<file path="src/rtl/mul_div_unit.sv">
// mul_div_unit: iterative multiply/divide unit for the LEGv8 datapath.
// MUL/UMULH use a shift-add over a 2*WIDTH accumulator (LSB first).
// UDIV/SDIV use restoring division (MSB first). SDIV divides magnitudes
// and fixes the quotient sign when the result is written back.
// Handshake: start is sampled only in IDLE; busy is high from the cycle
// after accept until the unit is back in IDLE; write_en pulses for exactly
// one cycle (DONE) with write_data/write_add stable from the posedge.
module mul_div_unit #(
  parameter int WIDTH = 64
) (
  input  logic             clock,
  input  logic             reset,
  input  logic             start,
  input  logic [1:0]       op,
  input  logic [WIDTH-1:0] operand_a,
  input  logic [WIDTH-1:0] operand_b,
  input  logic [4:0]       dest_add,
  output logic             busy,
  output logic             write_en,
  output logic [4:0]       write_add,
  output logic [WIDTH-1:0] write_data,
  output logic [1:0]       dbg_state_o
);

  localparam int CW = (WIDTH > 1) ? $clog2(WIDTH) : 1;
  localparam logic [CW-1:0]    CNT_INIT = CW'(WIDTH - 1);
  localparam logic [CW-1:0]    CNT_ONE  = CW'(1);
  localparam logic [WIDTH-1:0] W_ONE    = WIDTH'(1);

  localparam logic [1:0] OP_MUL   = 2'b00;
  localparam logic [1:0] OP_UMULH = 2'b01;
  localparam logic [1:0] OP_UDIV  = 2'b10;
  localparam logic [1:0] OP_SDIV  = 2'b11;

  typedef enum logic [1:0] {
    S_IDLE = 2'd0,
    S_RUN  = 2'd1,
    S_DONE = 2'd2
  } state_t;

  state_t state_q, state_d;
  logic [CW-1:0] cnt_q, cnt_d;
  logic busy_q, busy_d;
  logic wen_q, wen_d;
  logic load, iterate, finish;

  // Operation context and datapath registers.
  logic [1:0]         op_q, op_d;
  logic [4:0]         dest_q, dest_d;
  logic               neg_q, neg_d;
  logic               div0_q, div0_d;
  logic [WIDTH-1:0]   opnd_q, opnd_d;   // multiplicand or divisor magnitude
  logic [2*WIDTH-1:0] acc_q, acc_d;     // product, or quotient in low half
  logic [WIDTH:0]     rem_q, rem_d;
  logic [WIDTH-1:0]   wdata_q, wdata_d;

  // Per-iteration datapath terms.
  logic [WIDTH:0]     mul_sum;
  logic [2*WIDTH-1:0] mul_next;
  logic [WIDTH:0]     div_shift;
  logic [WIDTH+1:0]   div_trial;
  logic               div_ok;
  logic [WIDTH:0]     div_rem_next;
  logic [WIDTH-1:0]   div_quo_next;
  logic [WIDTH-1:0]   a_abs, b_abs;
  logic [WIDTH-1:0]   result;

  assign busy        = busy_q;
  assign write_en    = wen_q;
  assign write_add   = dest_q;
  assign write_data  = wdata_q;
  assign dbg_state_o = state_q;

  // FSM next-state, iteration counter and registered status outputs.
  always_comb begin
    state_d = state_q;
    cnt_d   = cnt_q;
    load    = 1'b0;
    iterate = 1'b0;
    finish  = 1'b0;
    case (state_q)
      S_IDLE: begin
        if (start) begin
          state_d = S_RUN;
          cnt_d   = CNT_INIT;
          load    = 1'b1;
        end
      end
      S_RUN: begin
        iterate = 1'b1;
        if (cnt_q == '0) begin
          state_d = S_DONE;
          finish  = 1'b1;
        end else begin
          cnt_d = cnt_q - CNT_ONE;
        end
      end
      S_DONE: begin
        state_d = S_IDLE;
      end
      default: begin
        state_d = S_IDLE;
        cnt_d   = '0;
      end
    endcase
    busy_d = (state_d != S_IDLE);
    wen_d  = (state_d == S_DONE);
  end

  // FSM state register with synchronous reset (aborts any operation).
  always_ff @(posedge clock) begin
    if (reset) begin
      state_q <= S_IDLE;
      cnt_q   <= '0;
      busy_q  <= 1'b0;
      wen_q   <= 1'b0;
    end else begin
      state_q <= state_d;
      cnt_q   <= cnt_d;
      busy_q  <= busy_d;
      wen_q   <= wen_d;
    end
  end

  // Shift-add and restoring-divide step, operand capture and result select.
  always_comb begin
    mul_sum  = {1'b0, acc_q[2*WIDTH-1:WIDTH]} + (acc_q[0] ? {1'b0, opnd_q} : '0);
    mul_next = {mul_sum, acc_q[WIDTH-1:1]};

    div_shift    = {rem_q[WIDTH-1:0], acc_q[WIDTH-1]};
    div_trial    = {1'b0, div_shift} - {2'b00, opnd_q};
    div_ok       = ~div_trial[WIDTH+1];
    div_rem_next = div_ok ? div_trial[WIDTH:0] : div_shift;
    div_quo_next = {acc_q[WIDTH-2:0], div_ok};

    a_abs = (op == OP_SDIV && operand_a[WIDTH-1]) ? (~operand_a + W_ONE) : operand_a;
    b_abs = (op == OP_SDIV && operand_b[WIDTH-1]) ? (~operand_b + W_ONE) : operand_b;

    case (op_q)
      OP_MUL:   result = mul_next[WIDTH-1:0];
      OP_UMULH: result = mul_next[2*WIDTH-1:WIDTH];
      OP_UDIV:  result = div0_q ? '0 : div_quo_next;
      default:  result = div0_q ? '0 : (neg_q ? (~div_quo_next + W_ONE) : div_quo_next);
    endcase

    op_d    = op_q;
    dest_d  = dest_q;
    neg_d   = neg_q;
    div0_d  = div0_q;
    opnd_d  = opnd_q;
    acc_d   = acc_q;
    rem_d   = rem_q;
    wdata_d = wdata_q;

    if (load) begin
      op_d   = op;
      dest_d = dest_add;
      neg_d  = (op == OP_SDIV) && (operand_a[WIDTH-1] ^ operand_b[WIDTH-1]);
      div0_d = (operand_b == '0);
      rem_d  = '0;
      if (op[1]) begin
        opnd_d = b_abs;
        acc_d  = {{WIDTH{1'b0}}, a_abs};
      end else begin
        opnd_d = operand_a;
        acc_d  = {{WIDTH{1'b0}}, operand_b};
      end
    end

    if (iterate) begin
      if (op_q[1]) begin
        acc_d = {{WIDTH{1'b0}}, div_quo_next};
        rem_d = div_rem_next;
      end else begin
        acc_d = mul_next;
      end
    end

    if (finish) begin
      wdata_d = result;
    end
  end

  // Datapath registers; write_data holds until the next DONE.
  always_ff @(posedge clock) begin
    if (reset) begin
      op_q    <= 2'b00;
      dest_q  <= 5'd0;
      neg_q   <= 1'b0;
      div0_q  <= 1'b0;
      opnd_q  <= '0;
      acc_q   <= '0;
      rem_q   <= '0;
      wdata_q <= '0;
    end else begin
      op_q    <= op_d;
      dest_q  <= dest_d;
      neg_q   <= neg_d;
      div0_q  <= div0_d;
      opnd_q  <= opnd_d;
      acc_q   <= acc_d;
      rem_q   <= rem_d;
      wdata_q <= wdata_d;
    end
  end

endmodule

</file>
<file path="config.mk">
export PLATFORM = ihp-sg13g2
export DESIGN_NAME = mul_div_unit
export DESIGN_NICKNAME = d
export VERILOG_FILES = /design/src/rtl/mul_div_unit.sv
export SDC_FILE = /design/constraint.sdc
export NUM_CORES = 1
export LEC_CHECK = 0
export BUFFER_PORTS_ARGS = -buffer_cell sg13g2_buf_1
export CORE_ASPECT_RATIO = 0.5
export CORE_UTILIZATION = 53
export DETAILED_ROUTE_END_ITERATION = 6
export PLACE_DENSITY = 0.76
export RECOVER_POWER = 100
export SYNTH_ARGS = -nofsm -noshare
export SYNTH_HDL_FRONTEND = slang
export SYNTH_SLANG_ARGS = --single-unit
</file>
<file path="constraint.sdc">
create_clock -name clock -period 3.1 [get_ports clock]
set_clock_uncertainty 0.15 [all_clocks]
set_input_delay 0.31 -clock clock [delete_from_list [all_inputs] [get_ports clock]]
set_output_delay 0.31 -clock clock [all_outputs]
set_load 0.005 [all_outputs]
</file>
Word level (Yosys, flattened, before mapping)
Cells that the tools add are included.

Flip-flop bits (word level): 340. Input bits: 138.

Add/subtract/negate cells: 6. Equality and inequality tests: 8. Muxes and demuxes: 27. Bitwise logic cells: 6. Reductions and logical operators: 10.

Operators with widths (number): $mux W64 (8); $mux W128 (3); $mux W65 (4); $add A64 B1 Y64 const B (3); $not A64 Y64 (3); $pmux W64 S3 (1); $sub A65 B64 Y66 (1); $add A64 B64 Y65 (1); $logic_not A64 Y1 (1); $pmux W6 S3 (1); $mux W6 (2); $eq A2 B2 Y1 const B (4); $logic_not A6 Y1 (1); $sub A6 B1 Y6 const B (1); $mux W1 (5); $eq A2 B1 Y1 const B (2); $logic_not A2 Y1 (2); $mux W2 (2); $ne A2 B2 Y1 const B (2); $pmux W2 S2 (1); $reduce_bool A2 Y1 (2); $logic_and A1 B1 Y1 (3); $reduce_and A3 Y1 (1); $not A1 Y1 (2); $xor A1 B1 Y1 (1).

Logic depth before layout (Yosys ltp)
Gate-level depths: netlist (run 1).

Depth in word-level cells: 7. Depth in mapped cells: 25. Mapped depth without buffers: 16.

Worst setup path before layout (run 1)
No wires, ideal clock.

Path kind: input to register. Start point: in operand_b[0]. End point: reg opnd_q[62]. Setup time: 0.126 ns. Arrival time: 2.672 ns. Slack: 0.151 ns. Stages on the path: 22. Path buffers: 6. Cells stage by stage: buf_4 or4_1 buf_4 nor4_2 nand3b_1 buf_4 nor4_2 nand4_1 buf_4 or4_1 nor2_2 nand2b_2 buf_4 or4_1 buf_4 nor3_2 nand4_1 nand2_2 xor2_1 nand2_1 o21ai_1 o21ai_1.

Word-level cells in the longest chain between the ends: 4.

RTL lines: start, declared (line 16) `input logic [WIDTH-1:0] operand_b,`; $not A64 Y64 (line 137) `b_abs = (op == OP_SDIV && operand_b[WIDTH-1]) ? (~operand_b + W_ONE) : operand_b;`; $add A64 B1 Y64 (line 137); $mux W64 (line 137); $mux W64 (line 161) `if (op[1]) begin`; end signal, assigned (line 200) `opnd_q <= opnd_d;`; end, declared (line 52) `logic [WIDTH-1:0] opnd_q, opnd_d;`.

Every way passes these cells. A chain may end at the register's enable or synchronous reset.

Worst setup path after layout (run 1)
Start point: reg acc_q[65]. End point: reg acc_q[126].

Word-level cells in the longest chain between the ends: 3.

RTL lines: start, declared (line 53) `logic [2*WIDTH-1:0] acc_q, acc_d;`; start signal, assigned (line 192) `acc_q <= '0;`; start signal, assigned (line 201) `acc_q <= acc_d;`; $add A64 B64 Y65 (line 127) `mul_sum = {1'b0, acc_q[2*WIDTH-1:WIDTH]} + (acc_q[0] ? {1'b0, opnd_q} : '0);`; $mux W128 (line 171) `if (op_q[1]) begin`; $mux W128 (line 170) `if (iterate) begin`.

Every way passes these cells.

==> results of run 1 <==
==> synth_stat cells, types with 140 or more instances <==
library cell	n
buf_1	584
a22oi_1	162
nand2_1	515
dfrbpq_1	338
nor2b_1	140
nand3_1	147
xnor2_1	312
o21ai_1	461
a221oi_1	140
inv_1	156
nor2_1	583
a21oi_1	483
xor2_1	155
==> flip-flops by register name, summed over array words and instances (netlist names) <==
| name | count |
|---|---|
| div0_q | 1 |
| acc_q | 128 |
| cnt_q | 6 |
| busy | 1 |
| dbg_state_o | 2 |
| op_q | 2 |
| neg_q | 1 |
| opnd_q | 64 |
| rem_q | 64 |
| write_data | 64 |
| write_add | 5 |
==> power by group <==
group	total, mW	internal, mW	switching, mW
sequential	6.50	6.22	0.278
combinational	2.48	0.892	1.59
clock	4.21	2.72	1.49
total	13.2	9.84	3.35
==> metrics by stage <==
stage                     hold WS (ns)  utilization  total power, mW  TNS (ns)
after global placement           0.135        0.574             8.78     -2.96
after detailed placement         0.142        0.574             8.84     -9.57
final                           0.0473        0.606             13.2   -0.0347
after global routing            0.0178        0.606             13.5     -2.96
after floorplan                  0.122            -             8.03         0
after CTS                      0.00130        0.599             13.0         0
==> what timing repair did <==
item	in CTS	in global routing
pin swaps	7	91
gates resized for setup	15	114
hold buffers	1	0
endpoints found under the setup margin	80	134
setup buffers	12	48
hold endpoints to repair	1	0
==> metal layers <==
metal | vias up | wire, um
Metal1 | 17908 | -
Metal3 | 2173 | 88100
Metal2 | 16949 | 71700
Metal5 | - | 3790
Metal4 | 154 | 13000
==> worst max-delay path, delay by kind of cell, from the launching register on <==
| kind | cells | cell delay, ns |
|---|---|---|
| buffers and inverters | 1 | 0.12 |
| and+or+nand+nor | 5 | 0.74 |
| AOI/OAI and AO/OA | 10 | 1.51 |
| xor gates and xnor gates | 1 | 0.22 |
| DFF | 1 | 0.25 |
==> cells by family (layout without fill, tap and decap cells) <==
group | count (synthesis) | count (layout) | synth area share
buffers and inverters | 885 | 1209 | 0.112
AO/OA/AOI/OAI | 1293 | 1293 | 0.214
AND/OR/NAND/NOR | 1928 | 1928 | 0.266
other | 1 | 338 | 0.000120
flip-flops | 338 | 338 | 0.273
multiplexers | 78 | 78 | 0.0233
XOR/XNOR | 467 | 467 | 0.112
==> worst paths after layout <==
kind	to	slack [ns]	cells past startpoint
setup / recovery	acc_q[126]$_SDFFE_PP0P_	-0.02	17
hold / removal	write_add[1]$_SDFFE_PP0P_	0.05	3
setup reg to reg	acc_q[126]$_SDFFE_PP0P_	-0.02	17
hold reg to reg	write_add[1]$_SDFFE_PP0P_	0.15	2
==> final cells by class <==
type,count,share of cell area
clock buffers,58,0.0388
inverters,156,0.0126
multi-input cells,3766,0.554
flip-flops and latches,338,0.245
tie cells,338,0.0361
repair buffers,995,0.114
==> results_dict.tcl, run 1 <==
set metrics [dict create \
    setup_viol 4 \
    io_buffers 210 \
    place_ws_ns -0.278 \
    netlist_area_sq_mm 0.0606 \
    antenna_cells 0 \
    clkTransAtPathRegs_ns 0.03 \
    grt_use_metal2 0.318 \
    grt_pass1_vias 34907 \
    finalHoldViolCount 0 \
    cts_tree "done" \
    place_area_sq_mm 0.0643 \
    well_tap_count 0 \
    grt_max_degree 9 \
    reg2reg_from "acc_q[65]$_SDFFE_PP0P_" \
    yosys_warnings 1 \
    nNetsFinal 5785 \
    clk_latency_ns 0.29 \
    violations "negative setup slack" \
    fin_crit_sh 1.00 \
    crit_start "acc_q[65]$_SDFFE_PP0P_" \
    io_pins 211 \
    die-area_sq_mm 0.141 \
    outcome "complete, but fails checks" \
    period_needed_ns 3.12 \
    maxCapViolCount 0 \
    drv_slew 0 \
    syn_to_final_growth_pct 11.9 \
    syn_avg_cell_area_sq_um 12.2 \
    critPathMaxStageDelay_ns 0.25 \
    first_pass_iters 5 \
    ys_ff_latch 338 \
    synthFlopType "dfrbpq_1" \
    critPathKind "flip-flop to flip-flop" \
    crit_chain "a22oi_1 > a221oi_1 > and2_1 > a21o_1 > a221oi_1 > nand3b_1 > and3_1 > a221oi_1 > a221oi_1 > buf_2 > nand3b_1 > a21o_1 > o21ai_1 > nand2b_1 > a221oi_1 > xor2_1 > o21ai_1" \
    leakage_nw 3070 \
    yosysUniqueCellTypes 37 \
    layoutNonFillerInstCount 5651 \
    hp-start "dest_add[1]" \
    gr-total-overflow 0 \
    max_freq_mhz 321 \
    grt_pass1_wl_um 257000 \
    wl_per_cell_um 31.2 \
    cpMaxStageDelayCell "dfrbpq_1" \
    fp.coreArea_sq_mm 0.112 \
    busiest_layer "Metal2" \
    grt_util_metal3 0.285 \
    start_util 0.541 \
    drt-total-wl_um 177000 \
    crit_path_end_kind "flip-flop" \
    cp.arrival_ns 3.12 \
    yosysSeqAreaShare 0.273 \
    yosysTopAreaCell "dfrbpq_1" \
    slew_headroom 0.587 \
    first_iter_violations 3368 \
    multi_input_area_sq_mm 0.0376 \
    drv_fanout 0 \
    vias 37184 \
    worst_pin_slew_ns 1.04 \
    rsz0062_at_grt "yes" \
    drcViolationCount 0 \
    avgViaCountPerCell 6.58 \
    gr-usage-all-layers 0.155 \
    drive_gt1_frac 0.0453 \
    cts_root_buffer "buf_16" \
    grt_use_metal4 0.00692 \
    numClockSinks 338 \
    rows 62 \
    register_area_sq_mm 0.0166 \
    setup_ws_ns -0.0152 \
    synth_area_leaders "dfrbpq_1 27%, xnor2_1 7.5%, a21oi_1 7.2%" \
    placedCellCount 5533 \
    hp-class "input pin to flip-flop" \
    h-tree-depth 3 \
    clockBufferDepth 3 \
    cp-start-kind "flip-flop" \
    n_fill_cell 6174 \
    final_common_cell "buf_1" \
    ir_worst_vdd_mv 6.35 \
    cp_common_cell "a221oi_1" \
    gp_congestion 0.591 \
    ant_nets 0 \
    place_hpwl_um 145000 \
    die_h_um 274 \
    powerDensity_mw_per_mm2 194 \
    numCtsBuffers 52 \
    critPathRequiredTime_ns 3.11 \
    netlist_instances 4990 \
    antenna_found_initial 0 \
    netlist.area_leader.share 0.273 \
    crit_fanout 5 \
    die_w_um 513 \
    final_area_sq_mm 0.0679 \
    mostFrequentLayoutCells "897 x buf_1, 578 x nor2_1, 510 x nand2_1" \
]
(Power assumes the default switching activity.)
==> run 2: changes to the inputs <==
- PLACE_DENSITY: 0.76 -> 0.73
- clock period: 3.1 -> 2.87 ns (I/O delays scaled with it)
==> run 2 against run 1 <==
  * The run still ends with negative setup slack unresolved
  * Sequential cell count is the same
  * Sequential share of layout area is 1.6 points lower
  * Combinational power grew 18%
  * Largest power group unchanged
  * Core utilization grew 4.2 points
  * Clock power rose by 8.8%
==> results_dict.tcl, run 2 (synthesis results as in run 1) <==
set metrics [dict create \
    outcome "complete, but fails checks" \
    io_buffers 210 \
    leakage_nw 2860 \
    clk_latency_ns 0.30 \
    avgViaCountPerCell 6.43 \
    antenna_cells 0 \
    critPathMaxStageDelay_ns 0.25 \
    vias 39040 \
    finalHoldViolCount 0 \
    rows 62 \
    powerDensity_mw_per_mm2 200 \
    final_common_cell "buf_1" \
    clkTransAtPathRegs_ns 0.03 \
    cts_tree "done" \
    gp_congestion 0.576 \
    grt_pass1_vias 36407 \
    crit_chain "buf_1 > buf_8 > nand2_2 > xnor2_1 > nor3_1 > nand4_1 > nor2_1 > nand3b_1 > and3_1 > a221oi_1 > a221oi_1 > buf_2 > nand3b_1 > a21o_1 > o21ai_1 > buf_2 > buf_1 > xor2_1 > nand2b_1 > a21oi_2" \
    path_buf_inv 5 \
    fin_crit_sh 1.10 \
    numClockSinks 338 \
    clockBufferDepth 3 \
    cts_root_buffer "buf_16" \
    crit_fanout 8 \
    place_hpwl_um 148000 \
    cp-start-kind "flip-flop" \
    nNetsFinal 6201 \
    hold_slack_ns 0.141 \
    setup_tns_ns -10.11 \
    antenna_found_initial 1 \
    layoutNonFillerInstCount 6067 \
    largest_register "acc_q" \
    numCtsBuffers 52 \
    p_total_mw 14.5 \
    period_needed_ns 3.15 \
    ant_nets 0 \
    syn_to_final_growth_pct 19.6 \
    rsz0062_at_grt "yes" \
    gr-usage-all-layers 0.160 \
    wl_per_cell_um 30.4 \
    placedCellCount 5817 \
    die-area_sq_mm 0.141 \
    gr-total-overflow 0 \
    maxCapViolCount 0 \
    drv_fanout 0 \
    slew_headroom 0.519 \
    hp-class "input pin to flip-flop" \
    largest_register_ffs 128 \
    mostFrequentLayoutCells "1,185 x buf_1, 535 x nor2_1, 490 x nand2_1" \
    cp.arrival_ns 3.15 \
    fp.coreArea_sq_mm 0.112 \
    drv_slew 0 \
    h-tree-depth 3 \
    start_util 0.541 \
    crit_path_end_kind "flip-flop" \
    worst_pin_slew_ns 1.20 \
    first_pass_iters 5 \
    setup_ws_ns -0.278 \
    critPathKind "flip-flop to flip-flop" \
    io_pins 211 \
    setup_viol 77 \
    max_freq_mhz 318 \
    die_h_um 274 \
    critPathRequiredTime_ns 2.88 \
    die_w_um 513 \
    grt_pass1_wl_um 266000 \
    final_util 0.648 \
    drcViolationCount 0 \
    first_iter_violations 3508 \
    drt-total-wl_um 184000 \
    worst_path_dominant_cell_family "simple AND/OR/NAND/NOR gates" \
    ir_worst_vdd_mv 10.3 \
    cpMaxStageDelayCell "dfrbpq_2" \
    violations "negative setup slack" \
    well_tap_count 0 \
    grt_max_degree 9 \
    drive_gt1_frac 0.0816 \
]
==> run 2: worst min-delay path, delay by kind of cell <==
family | cells | cell delay, ns
buffers and inverters | 1 | 0.09
AO/OA/AOI/OAI | 2 | 0.16
==> run 2: cell type report <==
| type | instances | area, sq um |
|---|---|---|
| Sequential cell | 338 | 16600 |
| Timing Repair Buffer | 1411 | 11800 |
| Clock buffer | 58 | 2630 |
| Tie cell | 338 | 2450 |
| Multi-Input combinational cell | 3766 | 38200 |
| Fill cell | 5878 | 39500 |
| Inverter | 156 | 851 |
==> run 2: metal layers <==
metal | up-vias | wire length [um] | global-route usage
Metal5 | - | 3560 | 0.00833
Metal1 | 18755 | - | -
Metal4 | 153 | 14700 | 0.00842
Metal3 | 2427 | 92000 | 0.298
Metal2 | 17705 | 74000 | 0.326
==> run 2: worst paths after layout <==
check | from | endpoint | slack, ns | depth (start not counted)
hold reg to reg | write_add[2]$_SDFFE_PP0P_ | write_add[2]$_SDFFE_PP0P_ | 0.15 | 2
setup / recovery | acc_q[0]$_SDFFE_PP0P_ | write_data[58]$_SDFFE_PP0P_ | -0.28 | 20
hold / removal | operand_b[55] | acc_q[55]$_SDFFE_PP0P_ | 0.14 | 3
setup reg to reg | acc_q[0]$_SDFFE_PP0P_ | write_data[58]$_SDFFE_PP0P_ | -0.28 | 20
==> run 2: timing repair <==
| action | 4_1_cts | 5_1_grt |
|---|---|---|
| setup buffers | 85 | 126 |
| endpoints found under the hold margin | 5 | 0 |
| hold buffers | 5 | 0 |
| resized for setup | 109 | 233 |
| pin swaps | 97 | 199 |
| setup endpoints to repair | 118 | 175 |
==> run 2: power breakdown <==
group | internal, mW | switching (mW)
Clock | 2.94 | 1.64
Combinational | 1.09 | 1.83
Sequential | 6.72 | 0.256
Total | 10.7 | 3.73
==> run 2: per-stage QoR <==
stage	worst slack [ns]	instance area [sq um]
after global placement	-0.308	66700
final	-0.278	72600
after floorplan	-0.0358	63100
after CTS	-0.131	70600
after detailed placement	-0.354	66700
after global routing	-0.415	72600
